$ cat config.mk
export PLATFORM = asap7
export DESIGN_NAME = snow64_icache_fill_responder
export DESIGN_NICKNAME = d
export VERILOG_FILES = /design/src/rtl/snow64_icache_fill_responder_pkg.sv /design/src/rtl/snow64_icache_fill_responder.sv
export SDC_FILE = /design/constraint.sdc
export NUM_CORES = 1
export LEC_CHECK = 0
export BUFFER_PORTS_ARGS = -buffer_cell BUFx2_ASAP7_75t_R
export CAP_MARGIN = 10
export CORE_AREA = 1.2 1.2 24.2 24.4
export CORNER = BC
export CTS_BUF_LIST = BUFx16f_ASAP7_75t_R
export CTS_CLUSTER_SIZE = 14
export DETAILED_ROUTE_END_ITERATION = 8
export DIE_AREA = 0 0 25.4 25.6
export GPL_ROUTABILITY_DRIVEN = 0
export PLACE_DENSITY = 0.7
export SYNTH_ARGS = -nofsm -noshare
export SYNTH_HDL_FRONTEND = slang
export SYNTH_SLANG_ARGS = --single-unit
$ cat constraint.sdc
# times in ps, capacitances in fF
create_clock -name clk -period 430 [get_ports clk]
set_input_delay 64.5 -clock clk [delete_from_list [all_inputs] [get_ports clk]]
set_output_delay 64.5 -clock clk [all_outputs]
set_load 0.5 [all_outputs]
$ cat src/rtl/snow64_icache_fill_responder_pkg.sv
// Shared types for the instruction-cache line-fill responder: FSM state,
// beat geometry helpers and the partial-port structs for cache and memory sides.
package PkgSnow64InstrCache;

    localparam int unsigned ADDR_WIDTH__ICACHE_FILL = 64;
    localparam int unsigned LINE_WIDTH__ICACHE_FILL = 256;
    localparam int unsigned BEAT_WIDTH__ICACHE_FILL = 64;

    localparam int unsigned MSB_POS__LINE_DATA = LINE_WIDTH__ICACHE_FILL - 1;
    localparam int unsigned NUM_BEATS__ICACHE_FILL =
        LINE_WIDTH__ICACHE_FILL / BEAT_WIDTH__ICACHE_FILL;
    localparam int unsigned BEAT_OFFSET__ICACHE_FILL = BEAT_WIDTH__ICACHE_FILL / 8;
    localparam int unsigned LINE_OFFSET__ICACHE_FILL = LINE_WIDTH__ICACHE_FILL / 8;

    typedef enum logic [1:0] {
        FILL_IDLE,
        FILL_ISSUE,
        FILL_WAIT,
        FILL_DELIVER
    } IcacheFillState;

    function automatic int unsigned num_beats(input int unsigned line_w,
                                              input int unsigned beat_w);
        return line_w / beat_w;
    endfunction

    function automatic int unsigned beat_bytes(input int unsigned beat_w);
        return beat_w / 8;
    endfunction

    function automatic int unsigned line_bytes(input int unsigned line_w);
        return line_w / 8;
    endfunction

    typedef struct packed {
        logic                               req;
        logic [ADDR_WIDTH__ICACHE_FILL-1:0] addr;
    } PartialPortIn_InstrCache_FillReq;

    typedef struct packed {
        logic                               valid;
        logic [LINE_WIDTH__ICACHE_FILL-1:0] data;
        logic                               busy;
    } PartialPortOut_InstrCache_FillResp;

    typedef struct packed {
        logic                               req;
        logic [ADDR_WIDTH__ICACHE_FILL-1:0] addr;
    } PartialPortOut_InstrCache_MemAccess;

    typedef struct packed {
        logic                               gnt;
        logic                               rdata_valid;
        logic [BEAT_WIDTH__ICACHE_FILL-1:0] rdata;
    } PartialPortIn_InstrCache_MemAccess;

endpackage

$ cat src/rtl/snow64_icache_fill_responder.sv
// Memory-side line-fill responder for the instruction cache: fetches one line as
// in-order single-outstanding beats and returns it with a one-cycle valid pulse.
module snow64_icache_fill_responder
    import PkgSnow64InstrCache::*;
#(
    parameter int unsigned ADDR_WIDTH = 64,
    parameter int unsigned LINE_WIDTH = 256,
    parameter int unsigned BEAT_WIDTH = 64
) (
    input  logic                  clk,
    input  logic                  rst_n,

    input  logic                  cache_req,
    input  logic [ADDR_WIDTH-1:0] cache_addr,
    output logic                  cache_valid,
    output logic [LINE_WIDTH-1:0] cache_data,
    output logic                  busy,

    output logic                  mem_req,
    output logic [ADDR_WIDTH-1:0] mem_addr,
    input  logic                  mem_gnt,
    input  logic                  mem_rdata_valid,
    input  logic [BEAT_WIDTH-1:0] mem_rdata
);

    localparam int unsigned NUM_BEATS  = num_beats(LINE_WIDTH, BEAT_WIDTH);
    localparam int unsigned BEAT_BYTES = beat_bytes(BEAT_WIDTH);
    localparam int unsigned LINE_BYTES = line_bytes(LINE_WIDTH);
    localparam int unsigned CNT_W      = (NUM_BEATS > 1) ? $clog2(NUM_BEATS) : 1;

    localparam logic [CNT_W-1:0]      LAST_BEAT   = CNT_W'(NUM_BEATS - 1);
    localparam logic [ADDR_WIDTH-1:0] BEAT_STRIDE = ADDR_WIDTH'(BEAT_BYTES);
    localparam logic [ADDR_WIDTH-1:0] LINE_OFFSET = ADDR_WIDTH'(LINE_BYTES - 1);

    IcacheFillState                       state_q;
    logic [CNT_W-1:0]                     beat_cnt_q;
    logic [NUM_BEATS-1:0][BEAT_WIDTH-1:0] line_q;
    logic                                 cache_valid_q;
    logic                                 mem_req_q;
    logic [ADDR_WIDTH-1:0]                mem_addr_q;

    logic [ADDR_WIDTH-1:0] line_base_d;
    logic [ADDR_WIDTH-1:0] beat_addr_d;

    assign line_base_d = cache_addr & ~LINE_OFFSET;
    // Base is line-aligned, so stepping by one beat never carries out of the line.
    assign beat_addr_d = mem_addr_q + BEAT_STRIDE;

    always_ff @(posedge clk or negedge rst_n) begin
        if (!rst_n) begin
            state_q       <= FILL_IDLE;
            beat_cnt_q    <= '0;
            line_q        <= '0;
            cache_valid_q <= 1'b0;
            mem_req_q     <= 1'b0;
            mem_addr_q    <= '0;
        end else begin
            case (state_q)
                FILL_IDLE: begin
                    cache_valid_q <= 1'b0;
                    if (cache_req) begin
                        mem_addr_q <= line_base_d;
                        beat_cnt_q <= '0;
                        mem_req_q  <= 1'b1;
                        state_q    <= FILL_ISSUE;
                    end
                end
                FILL_ISSUE: begin
                    if (mem_gnt) begin
                        mem_req_q <= 1'b0;
                        state_q   <= FILL_WAIT;
                    end
                end
                FILL_WAIT: begin
                    if (mem_rdata_valid) begin
                        line_q[beat_cnt_q] <= mem_rdata;
                        if (beat_cnt_q == LAST_BEAT) begin
                            cache_valid_q <= 1'b1;
                            state_q       <= FILL_DELIVER;
                        end else begin
                            beat_cnt_q <= beat_cnt_q + CNT_W'(1);
                            mem_addr_q <= beat_addr_d;
                            mem_req_q  <= 1'b1;
                            state_q    <= FILL_ISSUE;
                        end
                    end
                end
                FILL_DELIVER: begin
                    cache_valid_q <= 1'b0;
                    state_q       <= FILL_IDLE;
                end
                default: begin
                    cache_valid_q <= 1'b0;
                    mem_req_q     <= 1'b0;
                    state_q       <= FILL_IDLE;
                end
            endcase
        end
    end

    assign cache_valid = cache_valid_q;
    assign cache_data  = line_q;
    assign busy        = (state_q != FILL_IDLE);
    assign mem_req     = mem_req_q;
    assign mem_addr    = mem_addr_q;

endmodule
$ cat asap7_excerpts/config.mk
# Some lines of asap7/config.mk
# A value set with ?= is a default, which the design's own settings replace.
export DONT_USE_CELLS          = *x1p*_ASAP7* *xp*_ASAP7*
export DONT_USE_CELLS          += SDF* ICG*
export PLACE_DENSITY ?= 0.60
export MIN_ROUTING_LAYER       ?= M2
export MIN_CLK_ROUTING_LAYER   ?= M4
export MAX_ROUTING_LAYER       ?= M7
$ cat asap7_excerpts/tech.lef
# Some lines of asap7/lef/asap7_tech_1x_201209.lef
LAYER M2
  TYPE ROUTING ;
  DIRECTION HORIZONTAL ;
  WIDTH 0.018 ;
  PITCH 0.045 0.036 ;
END M2
LAYER M3
  TYPE ROUTING ;
  DIRECTION VERTICAL ;
  PITCH 0.036 ;
  WIDTH 0.018 ;
END M3
LAYER M4
  TYPE ROUTING ;
  DIRECTION HORIZONTAL ;
  PITCH 0.048 ;
  WIDTH 0.024 ;
END M4
LAYER M5
  TYPE ROUTING ;
  DIRECTION VERTICAL ;
  PITCH 0.048 ;
  WIDTH 0.024 ;
END M5
LAYER M6
  TYPE ROUTING ;
  DIRECTION HORIZONTAL ;
  PITCH 0.064 ;
  WIDTH 0.032 ;
END M6
LAYER M7
  TYPE ROUTING ;
  DIRECTION VERTICAL ;
  PITCH 0.064 ;
  WIDTH 0.032 ;
  TYPE ROUTING ;
  DIRECTION VERTICAL ;
END M7
# Some lines of asap7/lef/asap7sc7p5t_28_R_1x_220121a.lef
SITE asap7sc7p5t
  CLASS CORE ;
  SIZE 0.054 BY 0.270 ;
END asap7sc7p5t
$ cat asap7_excerpts/setRC.tcl
# Some lines of asap7/setRC.tcl
# kohm/um and fF/um, for estimates until the routed wires are extracted.
set_layer_rc -layer M2 -resistance 4.62311E-02 -capacitance 1.84542E-01
set_layer_rc -layer M3 -resistance 3.63251E-02 -capacitance 1.53955E-01
set_layer_rc -layer M4 -resistance 2.03083E-02 -capacitance 1.89434E-01
set_layer_rc -layer M5 -resistance 1.93005E-02 -capacitance 1.71593E-01
set_layer_rc -layer M6 -resistance 1.18619E-02 -capacitance 1.76146E-01
set_layer_rc -layer M7 -resistance 1.25311E-02 -capacitance 1.47030E-01
set_wire_rc -signal -resistance 3.23151E-02 -capacitance 1.73323E-01
set_wire_rc -clock -resistance 5.13971E-02 -capacitance 1.44549E-01
$ cat asap7_excerpts/cells.lib
/* Excerpt of the cell library that the flow read, with its values unchanged. Cells: for some kinds
   of gate, the type with the most total area after synthesis of run 1. It also covers part of the
   worst setup path after layout of run 1. Delay tables are given for some arcs of that path. Of an
   arc's conditions, only those that set its delay on the path are kept. Further tables are
   examples, with their first few index points only. All files have the units and conditions of the
   first. Everything else is left out. */
/* asap7/lib/NLDM/asap7sc7p5t_AO_RVT_FF_nldm_211120.lib.gz */
library (asap7sc7p5t_AO_RVT_FF_nldm_211120) {
  delay_model : table_lookup;
  capacitive_load_unit (1,ff);
  leakage_power_unit : "1pW";
  time_unit : "1ps";
  voltage_unit : "1V";
  nom_temperature : 0;
  nom_voltage : 0.77;
  operating_conditions (PVT_0P77V_0C) {
    process : 1;
    temperature : 0;
    voltage : 0.77;
  }
  lu_table_template (delay_template_7x7_x1) {
    variable_1 : input_net_transition;
    variable_2 : total_output_net_capacitance;
  }
  power_lut_template (power_template_7x7_x1) {
    variable_1 : input_transition_time;
    variable_2 : total_output_net_capacitance;
  }
  cell (AO21x1_ASAP7_75t_R) {
    area : 0.08748;
    leakage_power () {
      value : 82.0151;
    }
    pin (Y) {
      direction : output;
      function : "(A1 * A2) + (B)";
      max_capacitance : 46.08;
      internal_power () {
        related_pin : "B";
        when : "(!A1 * !A2)";
        rise_power (power_template_7x7_x1) {
          index_1 ("5, 10");
          index_2 ("0.72, 1.44, 2.88");
          values ( \
            "0.124563, 0.130423, 0.135505", \
            "0.118582, 0.123404, 0.128664" \
          );
        }
      }
    }
    pin (A1) {
      direction : input;
      capacitance : 0.620008;
    }
    pin (A2) {
      direction : input;
      capacitance : 0.634173;
    }
    pin (B) {
      direction : input;
      capacitance : 0.634463;
    }
  }
  cell (AOI21x1_ASAP7_75t_R) {
    area : 0.11664;
    pin (Y) {
      direction : output;
      function : "(!A1 * !B) + (!A2 * !B)";
      max_capacitance : 23.04;
      timing () {
        related_pin : "B";
        timing_sense : negative_unate;
        timing_type : combinational;
        when : "(A1 * !A2)";
        cell_rise (delay_template_7x7_x1) {
          index_1 ("5, 10, 20, 40, 80, 160, 320");
          index_2 ("0.36, 0.72, 1.44, 2.88, 5.76, 11.52, 23.04");
          values ( \
            "6.58224, 7.57425, 9.47029, 13.229, 20.5693, 35.1955, 64.3612", \
            "8.05003, 9.04459, 10.9626, 14.6989, 22.0752, 36.696, 65.8836", \
            "10.1169, 11.4443, 13.8547, 17.8818, 25.2913, 39.8242, 68.9943", \
            "12.9424, 14.6526, 17.8209, 23.0963, 31.6689, 46.3363, 75.462", \
            "16.785, 19.029, 23.0274, 29.9133, 41.2563, 59.0409, 88.1461", \
            "22.3696, 25.2988, 30.3598, 39.3327, 54.1722, 77.5126, 113.554", \
            "30.5717, 34.2711, 40.972, 52.4448, 71.599, 102.22, 149.492" \
          );
        }
      }
    }
    pin (A1) {
      direction : input;
      capacitance : 1.23979;
    }
    pin (A2) {
      direction : input;
      capacitance : 1.08977;
    }
    pin (B) {
      direction : input;
      capacitance : 1.24162;
    }
  }
}
/* asap7/lib/NLDM/asap7sc7p5t_OA_RVT_FF_nldm_211120.lib.gz */
library (asap7sc7p5t_OA_RVT_FF_nldm_211120) {
  lu_table_template (delay_template_7x7_x1) {
    variable_1 : input_net_transition;
    variable_2 : total_output_net_capacitance;
  }
  cell (OAI21x1_ASAP7_75t_R) {
    area : 0.11664;
    pin (Y) {
      direction : output;
      function : "(!A1 * !A2) + (!B)";
      max_capacitance : 46.08;
      timing () {
        related_pin : "B";
        timing_sense : negative_unate;
        timing_type : combinational;
        when : "(!A1 * A2)";
        cell_fall (delay_template_7x7_x1) {
          index_1 ("5, 10, 20, 40, 80, 160, 320");
          index_2 ("0.72, 1.44, 2.88, 5.76, 11.52, 23.04, 46.08");
          values ( \
            "6.41503, 7.94793, 10.8912, 16.7177, 28.2227, 51.147, 97.0031", \
            "7.78411, 9.36725, 12.2977, 18.1639, 29.6751, 52.5956, 98.4508", \
            "9.66994, 11.7389, 15.2334, 21.1872, 32.652, 55.5896, 101.466", \
            "12.1052, 14.8063, 19.3571, 26.8192, 38.8282, 61.7045, 107.501", \
            "15.1958, 18.5703, 24.6103, 34.2527, 49.8587, 74.4561, 119.809", \
            "19.0765, 23.6156, 31.3625, 44.044, 64.2325, 95.8091, 145.462", \
            "23.9002, 29.6323, 39.6863, 56.1053, 82.5741, 124.173, 187.561" \
          );
        }
      }
    }
    pin (A1) {
      direction : input;
      capacitance : 1.23921;
    }
    pin (A2) {
      direction : input;
      capacitance : 1.07892;
    }
    pin (B) {
      direction : input;
      capacitance : 1.37889;
    }
  }
}
/* asap7/lib/NLDM/asap7sc7p5t_SIMPLE_RVT_FF_nldm_211120.lib.gz */
library (asap7sc7p5t_SIMPLE_RVT_FF_nldm_250407) {
  cell (NOR2x1_ASAP7_75t_R) {
    area : 0.08748;
    cell_leakage_power : 45.8729;
    leakage_power () {
      value : 45.8729;
    }
    pin (Y) {
      direction : output;
      function : "(!A * !B)";
      max_capacitance : 46.08;
    }
    pin (A) {
      direction : input;
      capacitance : 1.08944;
    }
    pin (B) {
      direction : input;
      capacitance : 1.10419;
    }
  }
}
/* asap7/lib/NLDM/asap7sc7p5t_SEQ_RVT_FF_nldm_220123.lib */
library (asap7sc7p5t_SEQ_RVT_FF_nldm_220123) {
  lu_table_template (delay_template_7x7) {
    variable_1 : input_net_transition;
    variable_2 : total_output_net_capacitance;
  }
  power_lut_template (passive_power_template_7x1) {
    variable_1 : input_transition_time;
  }
  cell (DFFASRHQNx1_ASAP7_75t_R) {
    area : 0.37908;
    leakage_power () {
      value : 190.671;
    }
    pin (QN) {
      direction : output;
      function : "IQN";
      max_capacitance : 46.08;
      timing () {
        related_pin : "CLK";
        timing_sense : non_unate;
        timing_type : rising_edge;
        cell_fall (delay_template_7x7) {
          index_1 ("5, 10, 20, 40, 80, 160, 320");
          index_2 ("0.72, 1.44, 2.88, 5.76, 11.52, 23.04, 46.08");
          values ( \
            "36.5224, 40.4407, 46.7566, 56.3899, 71.9257, 99.6584, 153.253", \
            "38.0546, 41.9779, 48.2945, 57.9249, 73.4601, 101.169, 154.744", \
            "40.8568, 44.7739, 51.0991, 60.73, 76.2625, 103.966, 157.508", \
            "45.0069, 48.9207, 55.2367, 64.8754, 80.4174, 108.155, 161.747", \
            "50.5199, 54.4289, 60.7485, 70.3828, 85.9414, 113.695, 167.257", \
            "57.7569, 61.6462, 67.9493, 77.5765, 93.1119, 120.851, 174.49", \
            "66.8251, 70.6945, 76.9778, 86.5942, 102.135, 129.85, 183.41" \
          );
        }
      }
    }
    pin (CLK) {
      direction : input;
      capacitance : 0.503152;
      internal_power () {
        when : "(!D * !RESETN * !SETN * !QN)";
        rise_power (passive_power_template_7x1) {
          index_1 ("5, 10, 20");
          values ( \
            "0.3345, 0.32966, 0.324972" \
          );
        }
      }
    }
    pin (D) {
      direction : input;
      capacitance : 0.623429;
    }
    pin (RESETN) {
      direction : input;
      capacitance : 0.802909;
    }
    pin (SETN) {
      direction : input;
      capacitance : 1.16446;
    }
    ff (IQN,IQNN) {
      clear : "!SETN";
      clocked_on : "CLK";
      next_state : "!D";
      preset : "!RESETN";
    }
  }
}
; ---- Cells and area after synthesis of run 1, for the excerpt's cell types
[synth_cell_usage]
columns = cell, count, area_um2
row1 = DFFASRHQNx1, 323, 122.443
row2 = AO21x1, 301, 26.331
row3 = NOR2x1, 206, 18.021
row4 = OAI21x1, 26, 3.033
row5 = AOI21x1, 9, 1.050
row6 = types not in the excerpt (32), 840, 63.336
row7 = all cells, 1705, 234.213

; ---- Worst setup path after layout of run 1, arc by arc
; With extracted wires. A load is pins plus wire; the timer also models wire resistance, so a delay can differ from the table's value at that load.
[layout_launch]
path_type = register to register
launch_clk_at_ps = 59.2
[layout_arcs]
columns = cell, arc, edge_in_out, input_wire_delay_ps, input_transition_ps, load_cap_fF, arc_delay_ps, out_arrival_ps
row1 = DFFASRHQNx1, CLK->QN, rise->fall, 0.0, 10.1, 4.08, 52.1, 111.3
row2 = NAND2x1, A->Y, fall->rise, 0.4, 34.2, 13.28, 50.1, 161.9
row3 = OAI21x1, B->Y, rise->fall, 0.9, 89.9, 12.02, 51.8, 214.6
row4 = AND2x2, B->Y, fall->fall, 1.0, 74.3, 41.31, 71.5, 287.0
row5 = OA211x2, C->Y, fall->fall, 16.8, 126.7, 1.31, 61.0, 364.8
row6 = AOI21x1, B->Y, fall->rise, 0.1, 14.1, 0.74, 10.1, 375.0
[layout_capture]
arrival_time_ps = 375.0
required_ps = 474.2
setup_slack_ps = 99.2

==> results of run 1 <==
==> state kept, by name, summed over array words and instances (netlist names) <==
register and flops:
state_q 2, mem_req 1, mem_addr 61, cache_data 256, cache_valid 1, beat_cnt_q 2
==> cell usage in the layout (no fill, tap or decap), types with 8 or more instances in the layout <==
cell type / instances
NAND2x1: 14
OA21x2: 43
OR5x1: 27
OR3x1: 54
OA211x2: 17
OAI21x1: 26
OR2x2: 20
AO21x1: 301
AND3x1: 22
AOI21x1: 9
AO32x1: 8
TIEHIx1: 323
AND4x1: 10
BUFx6f: 11
OR4x1: 55
BUFx3: 15
NOR2x1: 206
DFFASRHQNx1: 323
INVx1: 338
BUFx2: 446
AND2x2: 72
BUFx16f: 27
==> worst min-delay path by stage <==
stage | end | depth (start not counted) | slack (ps)
finish | cache_data[85] | 1 | 0.4
global route | cache_data[85] | 1 | 0.9
CTS | cache_data[82] | 1 | 6
global placement | mem_addr[6] | 1 | 42
floorplan | mem_addr[6] | 1 | 41
detailed placement | mem_addr[5] | 1 | 43
==> routing by layer <==
layer / up-vias / GRT usage
M7: - / 0
M4: 275 / 0.04440
M3: 1621 / 0.2209
M6: 0 / 0
M2: 10050 / 0.2762
M5: 4 / 0.02699
M1: 6597 / -
==> worst max-delay path, cell delays in order (launching register included) <==
cell	delay [ps]
DFFASRHQNx1	52
NAND2x1	50
OAI21x1	52
AND2x2	71
OA211x2	61
AOI21x1	10
==> kinds of logic after synthesis <==
logic type,Yosys count
AOI/OAI and AO/OA,437
DFF,323
buffers and inverters,446
and+or+nand+nor,497
other,2
==> report_power, final <==
part | internal (mW) | switching (mW)
sequential | 1.79 | 0.419
clock | 0.578 | 0.430
combinational | 1.28 | 1.06
==> cell usage after synthesis, types with 17 or more instances <==
| cell | number |
|---|---|
| OAI21x1 | 26 |
| OA211x2 | 17 |
| OR5x1 | 27 |
| AND3x1 | 23 |
| OR4x1 | 55 |
| OA21x2 | 43 |
| AND2x2 | 72 |
| OR2x2 | 20 |
| NOR2x1 | 206 |
| AO21x1 | 301 |
| DFFASRHQNx1 | 323 |
| INVx1 | 337 |
| OR3x1 | 54 |
| BUFx2 | 105 |
==> stage by stage <==
step	util	worst slack (ps)	hold WS [ps]	instance area [sq um]	instances
6_report	0.5507	99.21	0.4035	290.0	2592
5_1_grt	0.5507	93.98	0.8617	290.0	2592
4_1_cts	0.5507	107.5	6.376	290.0	2592
3_5_place_dp	0.5333	79.63	43.45	280.9	2562
3_3_place_gp	0.5333	84.67	42.07	280.9	2562
2_1_floorplan	-	180.6	40.51	248.4	2029
==> final cells by class <==
type                       count  share of cell area
multi-input combinational    934              0.3070
sequential                   323              0.4222
tie                          326             0.04916
timing repair buffer         472              0.1222
clock buffer                  27             0.02986
inverter                     337             0.05082
tap                          170             0.01709
clock inverter                 3            0.001759
==> flow_metrics.tcl, run 1 <==
set metrics [dict create \
    outcome "finished clean" \
    finalMaxSlewViolations 0 \
    synth.distinct_cells 37 \
    dp_hpwl_mm 4.706 \
    ir_worst_vdd_uv 5264 \
    ys_top_cells_by_area "DFFASRHQNx1, AO21x1, NOR2x1" \
    drc 0 \
    multi_input_area_sq_um 89.04 \
    critPathMaxFanout 40 \
    min_period_ps 330.8 \
    m2Wirelength_mm 2.260 \
    rr_startpoint "state_q[1]" \
    cts_buffers 27 \
    fin_nets 2554 \
    slew_headroom 0.3088 \
    io_pins 456 \
    clock-sinks 323 \
    critPathCaptureType "register" \
    ys_ff_latch 323 \
    grt_max_degree 85 \
    start_kind "register" \
    syn_area_sq_um 234.2 \
    synth_fa_ha_area_frac 0 \
    portBuffers 447 \
    yosysTopAreaCell "DFFASRHQNx1" \
    postCtsSetupRepairBufs 0 \
    ys_seq_area_frac 0.5228 \
    grt_pass1_wl_mm 9.655 \
    setup_viol 0 \
    vias 18550 \
    dieArea_sq_um 650.2 \
    postSynthCellCount 1705 \
    r2r_cells 5 \
    synthXorXnorAreaFrac 0 \
    endpoint "mem_addr[33]" \
    antenna_violating_nets_post_route 0 \
    cts.path.max_buffers 3 \
    total_leakage_power_nw 140.6 \
    syn_to_final_growth_pct 23.84 \
    cts_max_level 1 \
    critPathKind "reg2reg" \
    num_rows 85 \
    ys.flop_type "DFFASRHQNx1" \
    min_path_type "in2async" \
    worstSetupStartpoint "state_q[1]" \
    fp.dieH_microns 25.60 \
    drt_iter0_markers 456 \
    clock_latency_ps 63 \
    gr-usage-all-layers 0.1154 \
    postCtsResizedCells 0 \
    clkSlewWorstSetupHoldPaths_ps 10 \
    hold_viol_final 0 \
    grt_pass1_vias 16690 \
    synth-simple-area-share 0.1965 \
    routedWlPerCell_microns 2.492 \
    vias_per_cell 7.157 \
    seq_area_sq_um 122.4 \
    tns_ps 0 \
    timing.rr.end "mem_addr[33]" \
    grt-ovfl-total 0 \
    start_util 0.4447 \
    drv_cap 0 \
    cts-root-buf "BUFx16f" \
    drive_above_1_share 0.2750 \
    ys_warn_count 1 \
    fin_crit_sh 0.7693 \
    die_x_microns 25.40 \
    regToRegSetupSlack_ps 99 \
    wirelength_mm 6.458 \
    clock_skew_ps 7.658 \
    avgSynthCellArea_sq_um 0.1374 \
    antenna_cells 0 \
    drtPass1Iterations 4 \
    powerDensity_nw_per_um2 19170 \
    n_fill_cell 2711 \
    design.core.area_sq_um 526.7 \
    fmax_mhz 3023 \
    synthArstFlopShare 1.000 \
    total_power_mw 5.559 \
    postCtsHoldBufs 0 \
    arrival_ps 375 \
    rsz0062_at_grt "false" \
    synth_top_area_frac 0.5228 \
    tightest_slew_ps 221.2 \
    synth-compound-area-share 0.1830 \
    tritoncts "done" \
    required_ps 474 \
    wl_m4_mm 1.014 \
    synth_comb_area_leader "simple AND/OR/NAND/NOR gates" \
    m3_length_mm 2.896 \
]
No activity file was read; power rests on OpenSTA's default activity.
==> run 2, diff against run 1 <==
clock period = 320 ps   (was 430 ps; I/O delays follow)
==> flow_metrics.tcl, run 2 (synthesized netlist as in run 1, its figures left out) <==
set metrics [dict create \
    outcome "finished clean" \
    dp_hpwl_mm 4.866 \
    m2Wirelength_mm 2.274 \
    r2r_cells 5 \
    drt_iter0_markers 486 \
    tritoncts "done" \
    critPathMaxFanout 12 \
    layout_commonest_cell "BUFx2" \
    fin_nets 2631 \
    vias_per_cell 7.121 \
    io_pins 456 \
    arrival_ps 358 \
    clock_skew_ps 7.462 \
    routedWlPerCell_microns 2.471 \
    start_util 0.4447 \
    die_x_microns 25.40 \
    grt-ovfl-total 0 \
    critPathKind "reg2reg" \
    required_ps 373 \
    slew_headroom 0.2223 \
    grt_max_degree 85 \
    gr-usage-all-layers 0.1176 \
    m3_length_mm 3.009 \
    drive_above_1_share 0.2973 \
    clock-sinks 323 \
    rr_startpoint "mem_addr[5]" \
    portBuffers 447 \
    largest_register_ffs 256 \
    ir_worst_vdd_uv 5794 \
    layout_common_cells "BUFx2, INVx1, DFFASRHQNx1, TIEHIx1, AO21x1" \
    drv_cap 0 \
    min_from "cache_addr[5]" \
    vias 19010 \
    total_leakage_power_nw 145.5 \
    min_period_ps 304.4 \
    hold_depth 3 \
    wirelength_mm 6.594 \
    start_kind "register" \
    postCtsSetupRepairBufs 0 \
    grt_pass1_wl_mm 9.826 \
    clock_latency_ps 64 \
    cts-root-buf "BUFx16f" \
    fp.dieH_microns 25.60 \
    drc 0 \
    utilization 0.5630 \
    grt_pass1_vias 17350 \
    tightest_slew_ps 248.9 \
    design.core.area_sq_um 526.7 \
    antenna_cells 0 \
    cts.path.max_buffers 3 \
    syn_to_final_growth_pct 26.60 \
    dieArea_sq_um 650.2 \
    antenna_violating_nets_post_route 0 \
    post-place-cells 2581 \
    rsz0062_at_grt "false" \
    cts_buffers 27 \
    instances_no_fill 2669 \
    finalMaxSlewViolations 0 \
    critPathCaptureType "register" \
    cts_max_level 1 \
    drtPass1Iterations 4 \
    min_path_type "in2reg" \
    fmax_mhz 3285 \
    worstSetupStartpoint "mem_addr[5]" \
    tns_ps 0 \
    num_rows 85 \
    wl_m4_microns 994 \
    hold_viol_final 0 \
    postCtsResizedCells 0 \
    powerDensity_nw_per_um2 25380 \
    clkSlewWorstSetupHoldPaths_ps 10 \
    fin_crit_sh 0.9512 \
    setup_viol 0 \
]
==> run 2: cell types whose count changed in the layout (fill, tap and decap cells not counted) <==
cell        previous run  this run
INVx8                  1         0
BUFx2                446       504
BUFx6f                11        16
CKINVDCx16             0         1
BUFx3                 15        29
==> run 2: worst paths after layout <==
kind,to,slack (ps)
max,mem_addr[58],16
min in group asynchronous,cache_data[149],7
min reg2reg,mem_addr[6],43
min,mem_addr[5],4
max reg2reg,mem_addr[58],16
max in group asynchronous,cache_data[97],175
==> run 2: power breakdown <==
group | switching, mW | internal [mW]
sequential | 0.565 | 2.40
clock | 0.584 | 0.783
combinational | 1.45 | 1.75
==> run 2: per-stage QoR <==
| step | hold WS, ps | power [mW] | cell area, sq um | setup slack [ps] |
|---|---|---|---|---|
| 2_1_floorplan | 31.10 | 5.005 | 248.4 | 70.64 |
| 3_3_place_gp | 41.76 | 6.113 | 282.8 | 29.18 |
| 3_5_place_dp | 42.54 | 6.147 | 282.8 | 26.81 |
| 4_1_cts | 0.1700 | 7.533 | 296.5 | 24.57 |
| 5_1_grt | 0.1628 | 7.776 | 296.5 | 13.89 |
| 6_report | 3.665 | 7.526 | 296.5 | 15.61 |
==> run 2: worst max-delay path: stages (launching register included) <==
cell and delay (ps):
DFFASRHQNx1 51, OR4x2 44, OR5x1 64, OR4x1 66
OR4x1 35, OA211x2 26
==> run 2: metal layers <==
layer | up-vias | global-route usage | part of all wire
M1 | 6751 | - | -
M2 | 10260 | 0.2741 | 0.34
M3 | 1705 | 0.2286 | 0.46
M4 | 288 | 0.04535 | 0.15
M5 | 2 | 0.03111 | 0.048
M6 | 0 | 0 | 0
M7 | - | 0 | 0
==> run 2: cell type report <==
| type | count | area, sq um |
|---|---|---|
| Clock buffer | 27 | 8.661 |
| Clock inverter | 3 | 0.8019 |
| Fill cell | 2651 | 230.2 |
| Inverter | 337 | 14.74 |
| Multi-Input combinational cell | 934 | 89.04 |
| Sequential cell | 323 | 122.4 |
| Tap cell | 170 | 4.957 |
| Tie cell | 326 | 14.26 |
| Timing Repair Buffer | 549 | 41.61 |
==> run 2: repair_timing <==
item	in CTS	in global routing
hold buffers	58	0
hold endpoints to repair	200	0
setup endpoints to repair	0	0
==> run 3, diff against run 2 <==
ABC_AREA = 1   (was unset)
CORE_AREA = 1.2 1.2 24.9 25.1   (was 1.2 1.2 24.2 24.4)
CTS_BUF_LIST = BUFx8_ASAP7_75t_R BUFx16f_ASAP7_75t_R   (was BUFx16f_ASAP7_75t_R)
DIE_AREA = 0 0 26.1 26.3   (was 0 0 25.4 25.6)
GPL_TIMING_DRIVEN = 0   (was unset)
==> flow_metrics.tcl, run 3 <==
set metrics [dict create \
    grt_max_degree 109 \
    largest_register_ffs 256 \
    dieArea_sq_um 686.4 \
    synth-compound-area-share 0.1933 \
    finalMaxSlewViolations 40 \
    vias_per_cell 6.699 \
    clkSlewWorstSetupHoldPaths_ps 10 \
    yosysMostFrequentCell "INVx1" \
    synthXorXnorAreaFrac 0.0006447 \
    rsz0062_at_grt "false" \
    instances_no_fill 2990 \
    critPathMaxFanout 8 \
    violations "max-slew violations" \
    placed_cell_area_sq_um 301.8 \
    grt_pass1_vias 18230 \
    ys_seq_area_frac 0.4922 \
    required_ps 375 \
    antenna_cells 0 \
    tightest_slew_ps 369.7 \
    wirelength_mm 7.318 \
    fmax_mhz 3854 \
    routedWlPerCell_microns 2.447 \
    syn_area_sq_um 248.8 \
    layout_commonest_cell "BUFx2" \
    cts_max_level 1 \
    synth_fa_ha_area_frac 0 \
    slew_headroom -0.1554 \
    synthTopCellsByCount "INVx1, DFFASRHQNx1, NAND2x1" \
    outcome "complete, but fails checks" \
    dp_hpwl_mm 5.697 \
    critPathKind "reg2reg" \
    fin_area_sq_um 321.3 \
    clock_skew_ps 9.240 \
    start_kind "register" \
    drv_cap 0 \
    grt_pass1_wl_mm 10.83 \
    io_pins 456 \
    drc 0 \
    ir_worst_vdd_uv 6800 \
    gr-usage-all-layers 0.1246 \
    postCtsSetupRepairBufs 0 \
    postSynthCellCount 1863 \
    synth.distinct_cells 33 \
    synth_top_area_frac 0.4922 \
    min_period_ps 259.5 \
    yosysTopAreaCell "DFFASRHQNx1" \
    start_util 0.4478 \
    fin_nets 2949 \
    drive_above_1_share 0.3260 \
    antenna_violating_nets_post_route 0 \
    vias 20030 \
    ys_warn_count 1 \
    post-place-cells 2811 \
    ys.flop_type "DFFASRHQNx1" \
    hold_ws_ps 3.226 \
    syn_to_final_growth_pct 29.16 \
    cts_buffers 27 \
    cts-root-buf "BUFx8" \
    die_x_microns 26.10 \
    synth-simple-area-share 0.2172 \
    total_leakage_power_nw 167.0 \
    portBuffers 447 \
    postCtsHoldBufs 150 \
    powerDensity_nw_per_um2 23510 \
    tritoncts "done" \
    setup_viol 0 \
    fin_crit_sh 0.8109 \
    drtPass1Iterations 4 \
    cts.path.max_buffers 3 \
    grt-ovfl-total 0 \
    synthArstFlopShare 1.000 \
    clock-sinks 323 \
    clock_latency_ps 74 \
    avgSynthCellArea_sq_um 0.1335 \
    total_power_mw 7.554 \
    critPathCaptureType "register" \
    ys_top_cells_by_area "DFFASRHQNx1, NAND2x1, NOR2x1" \
    drt_iter0_markers 404 \
    arrival_ps 314 \
    fp.dieH_microns 26.30 \
    num_rows 87 \
    synth_comb_area_leader "simple AND/OR/NAND/NOR gates" \
    postCtsResizedCells 0 \
    min_path_type "in2reg" \
    design.core.area_sq_um 555.6 \
    hold_viol_final 0 \
    ys_ff_latch 323 \
    n_fill_cell 2963 \
    layout_common_cells "BUFx2, INVx1, DFFASRHQNx1, TIEHIx1, NAND2x1" \
]
-- run 3: changes by cell type in the layout (fill, tap and decap cells not counted), moves of 27 or more --
cell / change
INVx1: +27
OA21x2: +101
AOI21x1: +34
OAI21x1: +72
BUFx2: +162
AND2x2: -37
OR4x1: -52
OR3x1: -53
AO21x1: -145
AND3x1: +50
NAND2x1: +275
OR5x1: -27
-- run 3: worst max-delay path, stage by stage (launching register included) --
cell and delay, ps:
DFFASRHQNx1 52, NOR2x2 18, NAND2x2 24, NOR2x1 16, NAND2x1 23, INVx2 10
NAND2x1 27, INVx2 23, NAND2x1 15, AOI21x1 11, OAI21x1 11
-- run 3: power breakdown --
| group | internal [mW] | switching, mW | total, mW |
|---|---|---|---|
| logic | 1.64 | 1.69 | 3.34 |
| registers | 2.41 | 0.511 | 2.92 |
| clock network | 0.734 | 0.564 | 1.30 |
-- run 3: metrics by stage --
step	TNS, ps	utilization	setup WS (ps)
after global placement	-42195	0.5411	-166.3
after CTS	0	0.5783	61.82
final	0	0.5783	60.52
after detailed placement	0	0.5432	70.11
after floorplan	0	-	107.2
after global routing	0	0.5783	54.05
-- run 3: cells by family (layout without fill, tap and decap cells) --
group	count (synthesis)	in the layout
AOI/OAI and AO/OA	464	464
xor gates and xnor gates	1	1
buffers and inverters	465	1094
DFF	323	323
other	2	326
and+or+nand+nor	608	608
-- run 3: final cells by class --
class	count	area, sq um	share of cell area
multi-input combinational	1073	102.3	0.3183
sequential	323	122.4	0.3811
clock buffer	27	8.223	0.02559
inverter	373	16.48	0.05128
tie	326	14.26	0.04438
tap	174	5.074	0.01579
clock inverter	2	0.3645	0.001134
buffer	92	7.494	0.02332
timing repair buffer	600	44.70	0.1391
-- run 3: metal layers --
layer	vias up	track usage	wire (microns)
M7	-	0	0
M6	0	0	0
M5	0	0.02572	261
M4	278	0.04801	1116
M3	1611	0.2573	3544
M2	10860	0.2789	2395
M1	7277	-	-
-- run 3: final timing paths --
check                               startpoint           end  slack [ps]  cells after the start
worst min register to register         mem_req       mem_req          47                      2
min in group asynchronous                rst_n  mem_addr[42]          10                      4
worst max-delay path               mem_addr[3]  mem_addr[55]          61                     10
worst max register to register     mem_addr[3]  mem_addr[55]          61                     10
worst min-delay path            cache_addr[12]  mem_addr[12]           3                      4
max in group asynchronous                rst_n   mem_addr[8]         119                      6
